===== config.mk =====
export PLATFORM = asap7
export DESIGN_NAME = cla_sub_pipe
export DESIGN_NICKNAME = d
export VERILOG_FILES = /design/src/rtl/cla_sub_pipe.sv
export SDC_FILE = /design/constraint.sdc
export NUM_CORES = 1
export LEC_CHECK = 0
export BUFFER_PORTS_ARGS = -buffer_cell BUFx2_ASAP7_75t_R
export CAP_MARGIN = 20
export CORE_ASPECT_RATIO = 1.1
export CORE_MARGIN = 1
export CORE_UTILIZATION = 63
export CORNER = WC
export CTS_CLUSTER_SIZE = 12
export DETAILED_ROUTE_END_ITERATION = 6
export HOLD_SLACK_MARGIN = 6.0
export PLACE_DENSITY = 0.87
export SLEW_MARGIN = 20
export SYNTH_ARGS = -nofsm -noshare
export SYNTH_HDL_FRONTEND = slang
export SYNTH_SLANG_ARGS = --single-unit
export TNS_END_PERCENT = 30

===== constraint.sdc =====
# times in ps, capacitances in fF
create_clock -name clk -period 1685 [get_ports clk]
set_clock_uncertainty 5 [all_clocks]
set_input_delay 252.75 -clock clk [delete_from_list [all_inputs] [get_ports clk]]
set_output_delay 252.75 -clock clk [all_outputs]
set_load 5 [all_outputs]

===== src/rtl/cla_sub_pipe.sv =====
// cla_sub_pipe: pipelined borrow-lookahead subtractor, D = A - B - Bin.
// Each register stage resolves one GROUP-bit slice with flat lookahead from
// the borrow registered by the previous stage. Operands ride along in skew
// registers; resolved difference bits accumulate toward the output stage.
// The whole pipe advances together whenever the output register is empty
// or being drained, so in_ready is a pure function of the output side.
module cla_sub_pipe #(
  parameter int WIDTH = 16,
  parameter int GROUP = 4
) (
  input  logic             clk,
  input  logic             rst,
  input  logic             in_valid,
  output logic             in_ready,
  input  logic [WIDTH-1:0] A,
  input  logic [WIDTH-1:0] B,
  input  logic             Bin,
  output logic             out_valid,
  input  logic             out_ready,
  output logic [WIDTH-1:0] D,
  output logic             Bout,
  output logic             PG,
  output logic             GG,
  output logic             V,
  output logic             Z
);

  localparam int NS = WIDTH / GROUP;

  // Result of resolving one slice: difference bits, borrow out of the slice,
  // and the slice's borrow-propagate / borrow-generate (borrow-in excluded).
  typedef struct packed {
    logic [GROUP-1:0] d;
    logic             bout;
    logic             pg;
    logic             gg;
  } grp_t;

  // Flat lookahead for one slice: every internal borrow is a sum of
  // products of g, p and the incoming borrow, with no ripple through bits.
  function automatic grp_t grp_sub(input logic [GROUP-1:0] a,
                                   input logic [GROUP-1:0] b,
                                   input logic             bin);
    logic [GROUP-1:0] g;
    logic [GROUP-1:0] p;
    logic [GROUP:0]   bw;
    logic             t;
    grp_t             r;
    g = ~a & b;
    p = ~(a ^ b);
    for (int i = 0; i <= GROUP; i++) begin
      bw[i] = bin;
      for (int j = 0; j < i; j++) bw[i] = bw[i] & p[j];
      for (int j = 0; j < i; j++) begin
        t = g[j];
        for (int k = j + 1; k < i; k++) t = t & p[k];
        bw[i] = bw[i] | t;
      end
    end
    r.gg = 1'b0;
    for (int j = 0; j < GROUP; j++) begin
      t = g[j];
      for (int k = j + 1; k < GROUP; k++) t = t & p[k];
      r.gg = r.gg | t;
    end
    r.pg   = &p;
    r.bout = bw[GROUP];
    r.d    = a ^ b ^ bw[GROUP-1:0];
    return r;
  endfunction

  // Signed overflow of a subtraction: operands differ in sign and the
  // result sign differs from the minuend.
  function automatic logic sub_ovf(input logic a_msb,
                                   input logic b_msb,
                                   input logic d_msb);
    return (a_msb ^ b_msb) & (d_msb ^ a_msb);
  endfunction

  // Control
  logic [NS-1:0] vld_p;
  logic          advance;

  // Intermediate stages 0..NS-2 (the last stage drives the ports directly)
  logic [WIDTH-1:0] a_p  [NS-1];
  logic [WIDTH-1:0] b_p  [NS-1];
  logic [WIDTH-1:0] d_p  [NS-1];
  logic [NS-2:0]    br_p;
  logic [NS-2:0]    pg_p;
  logic [NS-2:0]    gg_p;

  // Combinational slice results feeding each register stage
  grp_t             grp_c [NS];
  logic [WIDTH-1:0] dn    [NS];

  assign advance   = ~vld_p[NS-1] | out_ready;
  assign in_ready  = advance;
  assign out_valid = vld_p[NS-1];

  // Slice k is resolved from the operands held in stage k-1 (or the ports
  // for k=0) and merged into the accumulated low difference bits.
  always_comb begin
    grp_c[0] = grp_sub(A[GROUP-1:0], B[GROUP-1:0], Bin);
    dn[0]    = '0;
    dn[0][GROUP-1:0] = grp_c[0].d;
    for (int k = 1; k < NS; k++) begin
      grp_c[k] = grp_sub(a_p[k-1][k*GROUP +: GROUP],
                         b_p[k-1][k*GROUP +: GROUP],
                         br_p[k-1]);
      dn[k] = d_p[k-1];
      dn[k][k*GROUP +: GROUP] = grp_c[k].d;
    end
  end

  // Valid bits shift with the data; bubbles travel as valid=0.
  always_ff @(posedge clk) begin
    if (rst) begin
      vld_p <= '0;
    end else if (advance) begin
      vld_p <= {vld_p[NS-2:0], in_valid};
    end
  end

  // ---- stage boundary: inputs -> p0 ; p(k-1) -> pk for k = 1..NS-2 ----
  always_ff @(posedge clk) begin
    if (advance) begin
      a_p[0]  <= A;
      b_p[0]  <= B;
      d_p[0]  <= dn[0];
      br_p[0] <= grp_c[0].bout;
      pg_p[0] <= grp_c[0].pg;
      gg_p[0] <= grp_c[0].gg;
      for (int k = 1; k < NS - 1; k++) begin
        a_p[k]  <= a_p[k-1];
        b_p[k]  <= b_p[k-1];
        d_p[k]  <= dn[k];
        br_p[k] <= grp_c[k].bout;
        pg_p[k] <= pg_p[k-1] & grp_c[k].pg;
        gg_p[k] <= grp_c[k].gg | (grp_c[k].pg & gg_p[k-1]);
      end
    end
  end

  // ---- stage boundary: p(NS-2) -> output registers ----
  // Output registers resolve the top slice and the status flags; they are
  // cleared by reset and frozen while a result waits for the consumer.
  always_ff @(posedge clk) begin
    if (rst) begin
      D    <= '0;
      Bout <= 1'b0;
      PG   <= 1'b0;
      GG   <= 1'b0;
      V    <= 1'b0;
      Z    <= 1'b0;
    end else if (advance) begin
      D    <= dn[NS-1];
      Bout <= grp_c[NS-1].bout;
      PG   <= pg_p[NS-2] & grp_c[NS-1].pg;
      GG   <= grp_c[NS-1].gg | (grp_c[NS-1].pg & gg_p[NS-2]);
      V    <= sub_ovf(a_p[NS-2][WIDTH-1], b_p[NS-2][WIDTH-1],
                      dn[NS-1][WIDTH-1]);
      Z    <= (dn[NS-1] == '0);
    end
  end

endmodule


# Yosys cells after proc, flatten, opt, wreduce, memory -nomap -nowiden
# Memory sizes are Yosys's and may differ from the RTL's.
# Index checks and enable logic that the tools add are counted.
dict set report totals {
  reg_bits 34
  mem_bits_rw 144
  output_inout_bits 23
  word_cells 146
  memories 3
}
dict set report classes {
  mux 2
  n_bitwise 126
  n_reduce_logical 5
}
# name depth word_bits rd rd_clocked_by_memory_dff write_ports line
set mem_list {}
lappend mem_list {a_p 3 16 3 0 3 85} ;# logic [WIDTH-1:0] a_p [NS-1];
lappend mem_list {b_p 3 16 3 0 3 86} ;# logic [WIDTH-1:0] b_p [NS-1];
lappend mem_list {d_p 3 16 3 0 3 87} ;# logic [WIDTH-1:0] d_p [NS-1];
# cell n
set ops {}
lappend ops {{1-bit bitwise OR} 56}
lappend ops {{1-bit bitwise AND} 47}
lappend ops {{4-bit NOT} 8}
lappend ops {{4-bit XOR} 8}
lappend ops {{4-bit bitwise AND} 4}
lappend ops {{16-bit zero test} 1}
lappend ops {{4-bit AND reduction} 4}
lappend ops {{1-bit two-way mux} 2}
lappend ops {{1-bit XOR} 2}
lappend ops {{1-bit NOT} 1}

# Logic depth before layout (Yosys ltp)
# An unclocked memory read counts as a cell.
dict set report logic_depth {
  ltp_word 12
  ltp_mapped 10
  ltp_nobuf 10
}

# Least setup slack after synthesis
# OpenSTA, ideal clock, no wires.
dict set report synth_path {
  path_kind {input to output}
  start {input port out_ready}
  end {output port in_ready}
  arrival_time_ps 398.1
  required_ps 1427.2
  slack_ps 1029.1
  cell_stages 4
  n_path_buf 2
  path_cell_list {NOR2x2 INVx3 BUFx3 BUFx3}
}
dict set report synth_between {
  elab_chain_len 1
}
# item line
set synth_lines {}
lappend synth_lines {{from (decl)} 19} ;# input logic out_ready,
lappend synth_lines {{1-bit bitwise OR} 96} ;# assign advance = ~vld_p[NS-1] | out_ready;
lappend synth_lines {{to (decl)} 14} ;# output logic in_ready,
# Every way passes these cells.

# Final worst setup path
# Same ends and word-level chain as after synthesis.

==> run_results.csv <==
group,metric,value,unit
run_status,status,"completed",
clock_network,cts.path.max_buffers,2,
sta,drv_slew,0,
clock_network,clock_latency,108,ps
pwr,ir_drop,0.000894,V
logic_synthesis,syn-instance-count,485,
clock_network,cts_made_buffers,9,
clock_network,path_clk_slew,76,ps
grt,grt_pass1_vias,3617,
worst_setup_path,worst-path-max-fanout,79,
logic_synthesis,synthTopCellsByArea,"DFFHQNx1 (46%), AO21x1 (5.2%), AOI21x1 (5.0%)",
clock_network,htreeDepth,3,
logic_synthesis,synth_ff_type,"DFFHQNx1",
cells_and_area,nets,564,
min_path,worstHoldStart,"d_p[0][18]",
logic_synthesis,yosysWarnings,4,
grt,globalRouteTotalUtil,0.0774,
detailed_routing,drc,0,
worst_setup_path,critPathKind,"in -> out",
worst_setup_path,cp-start-kind,"input pin",
cells_and_area,final_core_utilization,0.699,
worst_setup_path,worstPathArrival,591,ps
detailed_routing,wl_m4,79,µm
logic_synthesis,ys_top_cells_by_count,"DFFHQNx1 (106), INVx1 (55), AO21x1 (40)",
logic_synthesis,yosysTopAreaCellShare,0.461,
worst_setup_path,cpPeakStageDelay,85,ps
sta,worst_slew_pin_slew,237,ps
worst_setup_path,r2r_end,"GG",
min_path,hold_end,"d_p[0][34]",
cells_and_area,n_antenna_cell,0,
sta,slew_headroom,0.259,
clock_network,cts_tree,"done",
min_path,whs_path_depth,1,
logic_synthesis,syn_area,67.1,µm²
clock_network,cts_hold_buf,0,
pwr,p_int,0.0000990,W
logic_synthesis,yosysMostFrequentCell,"DFFHQNx1",
logic_synthesis,synthArstFlopShare,0,
place,port_buffers,59,
place,routabilityCongestion,0.512,
worst_setup_path,cp_data_required_time,1427,ps
worst_setup_path,r2r_slack,1011,ps
detailed_routing,wl,898,µm
floorplanning,die-height,12.8,µm
detailed_routing,drtIter0Drc,164,
sta,period_share,0.504,
detailed_routing,vias,3798,
worst_setup_path,ff2ff_path_depth,5,
pwr,p_per_area,1940,nW/µm²
pwr,p_leak,816,nW
grt,overflow,0,
floorplanning,die_w,11.8,µm
pwr,pwr-share-comb,0.214,
pwr,clockPowerShare,0.237,
clock_network,clockRootBuffer,"BUFx2",
cells_and_area,area_delta_synth_final,7.23,%
clock_network,clock-sinks,106,
detailed_routing,via_per_inst,6.38,
place,placed_area,70.1,µm²
sta,fmax,1180,MHz
sta,rsz0062_at_grt,"false",
sta,setup_viol,0,
clock_network,cts_resized,0,
logic_synthesis,syn_avg_cell_area,0.138,µm²
logic_synthesis,synth_nets,537,
detailed_routing,wl_m2,352,µm
worst_setup_path,r2r_start,"vld_p[3]",
detailed_routing,first_pass_iters,4,
logic_synthesis,synth.ff_latch_count,106,
pwr,swShare,0.284,
floorplanning,fp.coreArea,103,µm²
sta,finalHoldViolCount,0,
detailed_routing,wire_per_inst,1.51,µm
place,place_hpwl,655,µm
min_path,hold_class,"reg -> reg",
sta,whs,61.3,ps
detailed_routing,dr_wl_m3,426,µm
floorplanning,ios,60,
job,timing.max_cap.violations,0,
floorplanning,dieArea,152,µm²
place,dp.cells,579,
logic_synthesis,synth_largest_area_cell,"DFFHQNx1",
worst_setup_path,end_kind,"output pin",
worst_setup_path,path_cells,"BUFx2 -> NOR2x2 -> INVx8 -> BUFx2",
cells_and_area,stdcell_count,595,
grt,grt_first_pass_wirelength,1550,µm
worst_setup_path,critPathSlowestCell,"BUFx2",
cells_and_area,drive_above_1_share,0.358,
cells_and_area,design_area,72.0,µm²
logic_synthesis,synth_cell_types,34,
floorplanning,initial_utilization,0.652,
logic_synthesis,yosysSeqAreaShare,0.461,
floorplanning,row_count,39,
pwr,switching_power,0.0000395,W
sta,totalNegativeSetupSlack,0,ps
detailed_routing,ant_nets,0,
worst_setup_path,crit_path_frequent_cell,"BUFx2",
grt,grt_max_degree,83,
sta,period_minus_slack,849,ps
clock_network,cts_setup_buffers,0,
pwr,pwr-share-seq,0.549,
-- layout make-up --
cell class              count  area (µm²)
inverters                  62        2.93
clock inverters             4       0.335
flip-flops and latches    106        30.9
multi-input cells         272        29.5
repair buffers             61        4.49
fillers                   527        31.0
well taps                  78        2.27
clock buffers              12        1.50
-- power groups by stage --
stage                     sequential, W  combinational, W  clock [W]
after detailed placement      0.0000787         0.0000299          0
final                         0.0000764         0.0000298  0.0000330
after global placement        0.0000787         0.0000294          0
after CTS                     0.0000765         0.0000300  0.0000333
after global routing          0.0000772         0.0000314  0.0000350
after floorplan               0.0000779         0.0000267          0
-- layout by cell type, fill, tap and decap left out --
| cell | instances |
|---|---|
| INVx4 | 1 |
| AOI22x1 | 3 |
| INVx1 | 55 |
| AND4x1 | 5 |
| MAJx2 | 7 |
| AO221x1 | 2 |
| FAx1 | 15 |
| BUFx24 | 1 |
| XNOR2x2 | 7 |
| INVx6 | 1 |
| NOR2x1 | 31 |
| BUFx5 | 1 |
| AO22x1 | 3 |
| XOR2x2 | 6 |
| NOR2x2 | 1 |
| BUFx10 | 2 |
| INVx8 | 1 |
| OAI21x1 | 2 |
| BUFx2 | 69 |
| OR5x1 | 1 |
| OA211x2 | 25 |
| OR2x2 | 4 |
| AOI21x1 | 29 |
| AND3x1 | 2 |
| OA21x2 | 14 |
| AO32x1 | 1 |
| INVx2 | 5 |
| INVx3 | 3 |
| OR3x1 | 2 |
| AND2x2 | 36 |
| DFFHQNx1 | 106 |
| AOI211x1 | 2 |
| OR4x1 | 1 |
| NAND2x1 | 32 |
| OA222x2 | 1 |
| AO21x1 | 40 |
-- stage by stage --
| step | setup slack (ps) | power [W] |
|---|---|---|
| floorplan | 1029 | 0.000105 |
| global placement | 876 | 0.000108 |
| detailed placement | 876 | 0.000109 |
| CTS | 876 | 0.000140 |
| global route | 835 | 0.000144 |
| finish | 836 | 0.000139 |
-- worst max-delay path by stage --
stage                    end  cells past startpoint       from  slack, ps
floorplan           in_ready                      4  out_ready       1029
CTS                 in_ready                      4  out_ready        876
global placement    in_ready                      4  out_ready        876
finish              in_ready                      4  out_ready        836
global route        in_ready                      4  out_ready        835
detailed placement  in_ready                      4  out_ready        876
-- cell families (layout without fill, tap and decap cells) --
family,Yosys count,in the layout,share of synthesized area
fa+ha+maj,22,22,0.0593
buf+inv,107,139,0.0995
compound gates,122,122,0.197
simple gates,115,115,0.153
xor+xnor,13,13,0.0311
flops,106,106,0.461
-- critical path: cells and delay by family --
kind,cells,cell delay [ps]
AND/OR/NAND/NOR,1,80
buffers and inverters,3,194
-- registers in the layout (all words and copies together) (netlist names), 3 cells and up --
signal / cells
d_p: 24
a_p: 24
pg_p: 3
br_p: 3
vld_p: 4
b_p: 24
gg_p: 3
D: 16
-- metal layers --
metal | GRT usage | vias to the layer above | part of all wire
M2 | 0.175 | 2031 | 0.39
M5 | 0.0354 | 0 | 0.043
M6 | 0 | 0 | 0
M3 | 0.146 | 165 | 0.47
M4 | 0.0258 | 37 | 0.088
M1 | - | 1565 | -
M7 | 0 | - | 0
(Power assumes the default switching activity.)
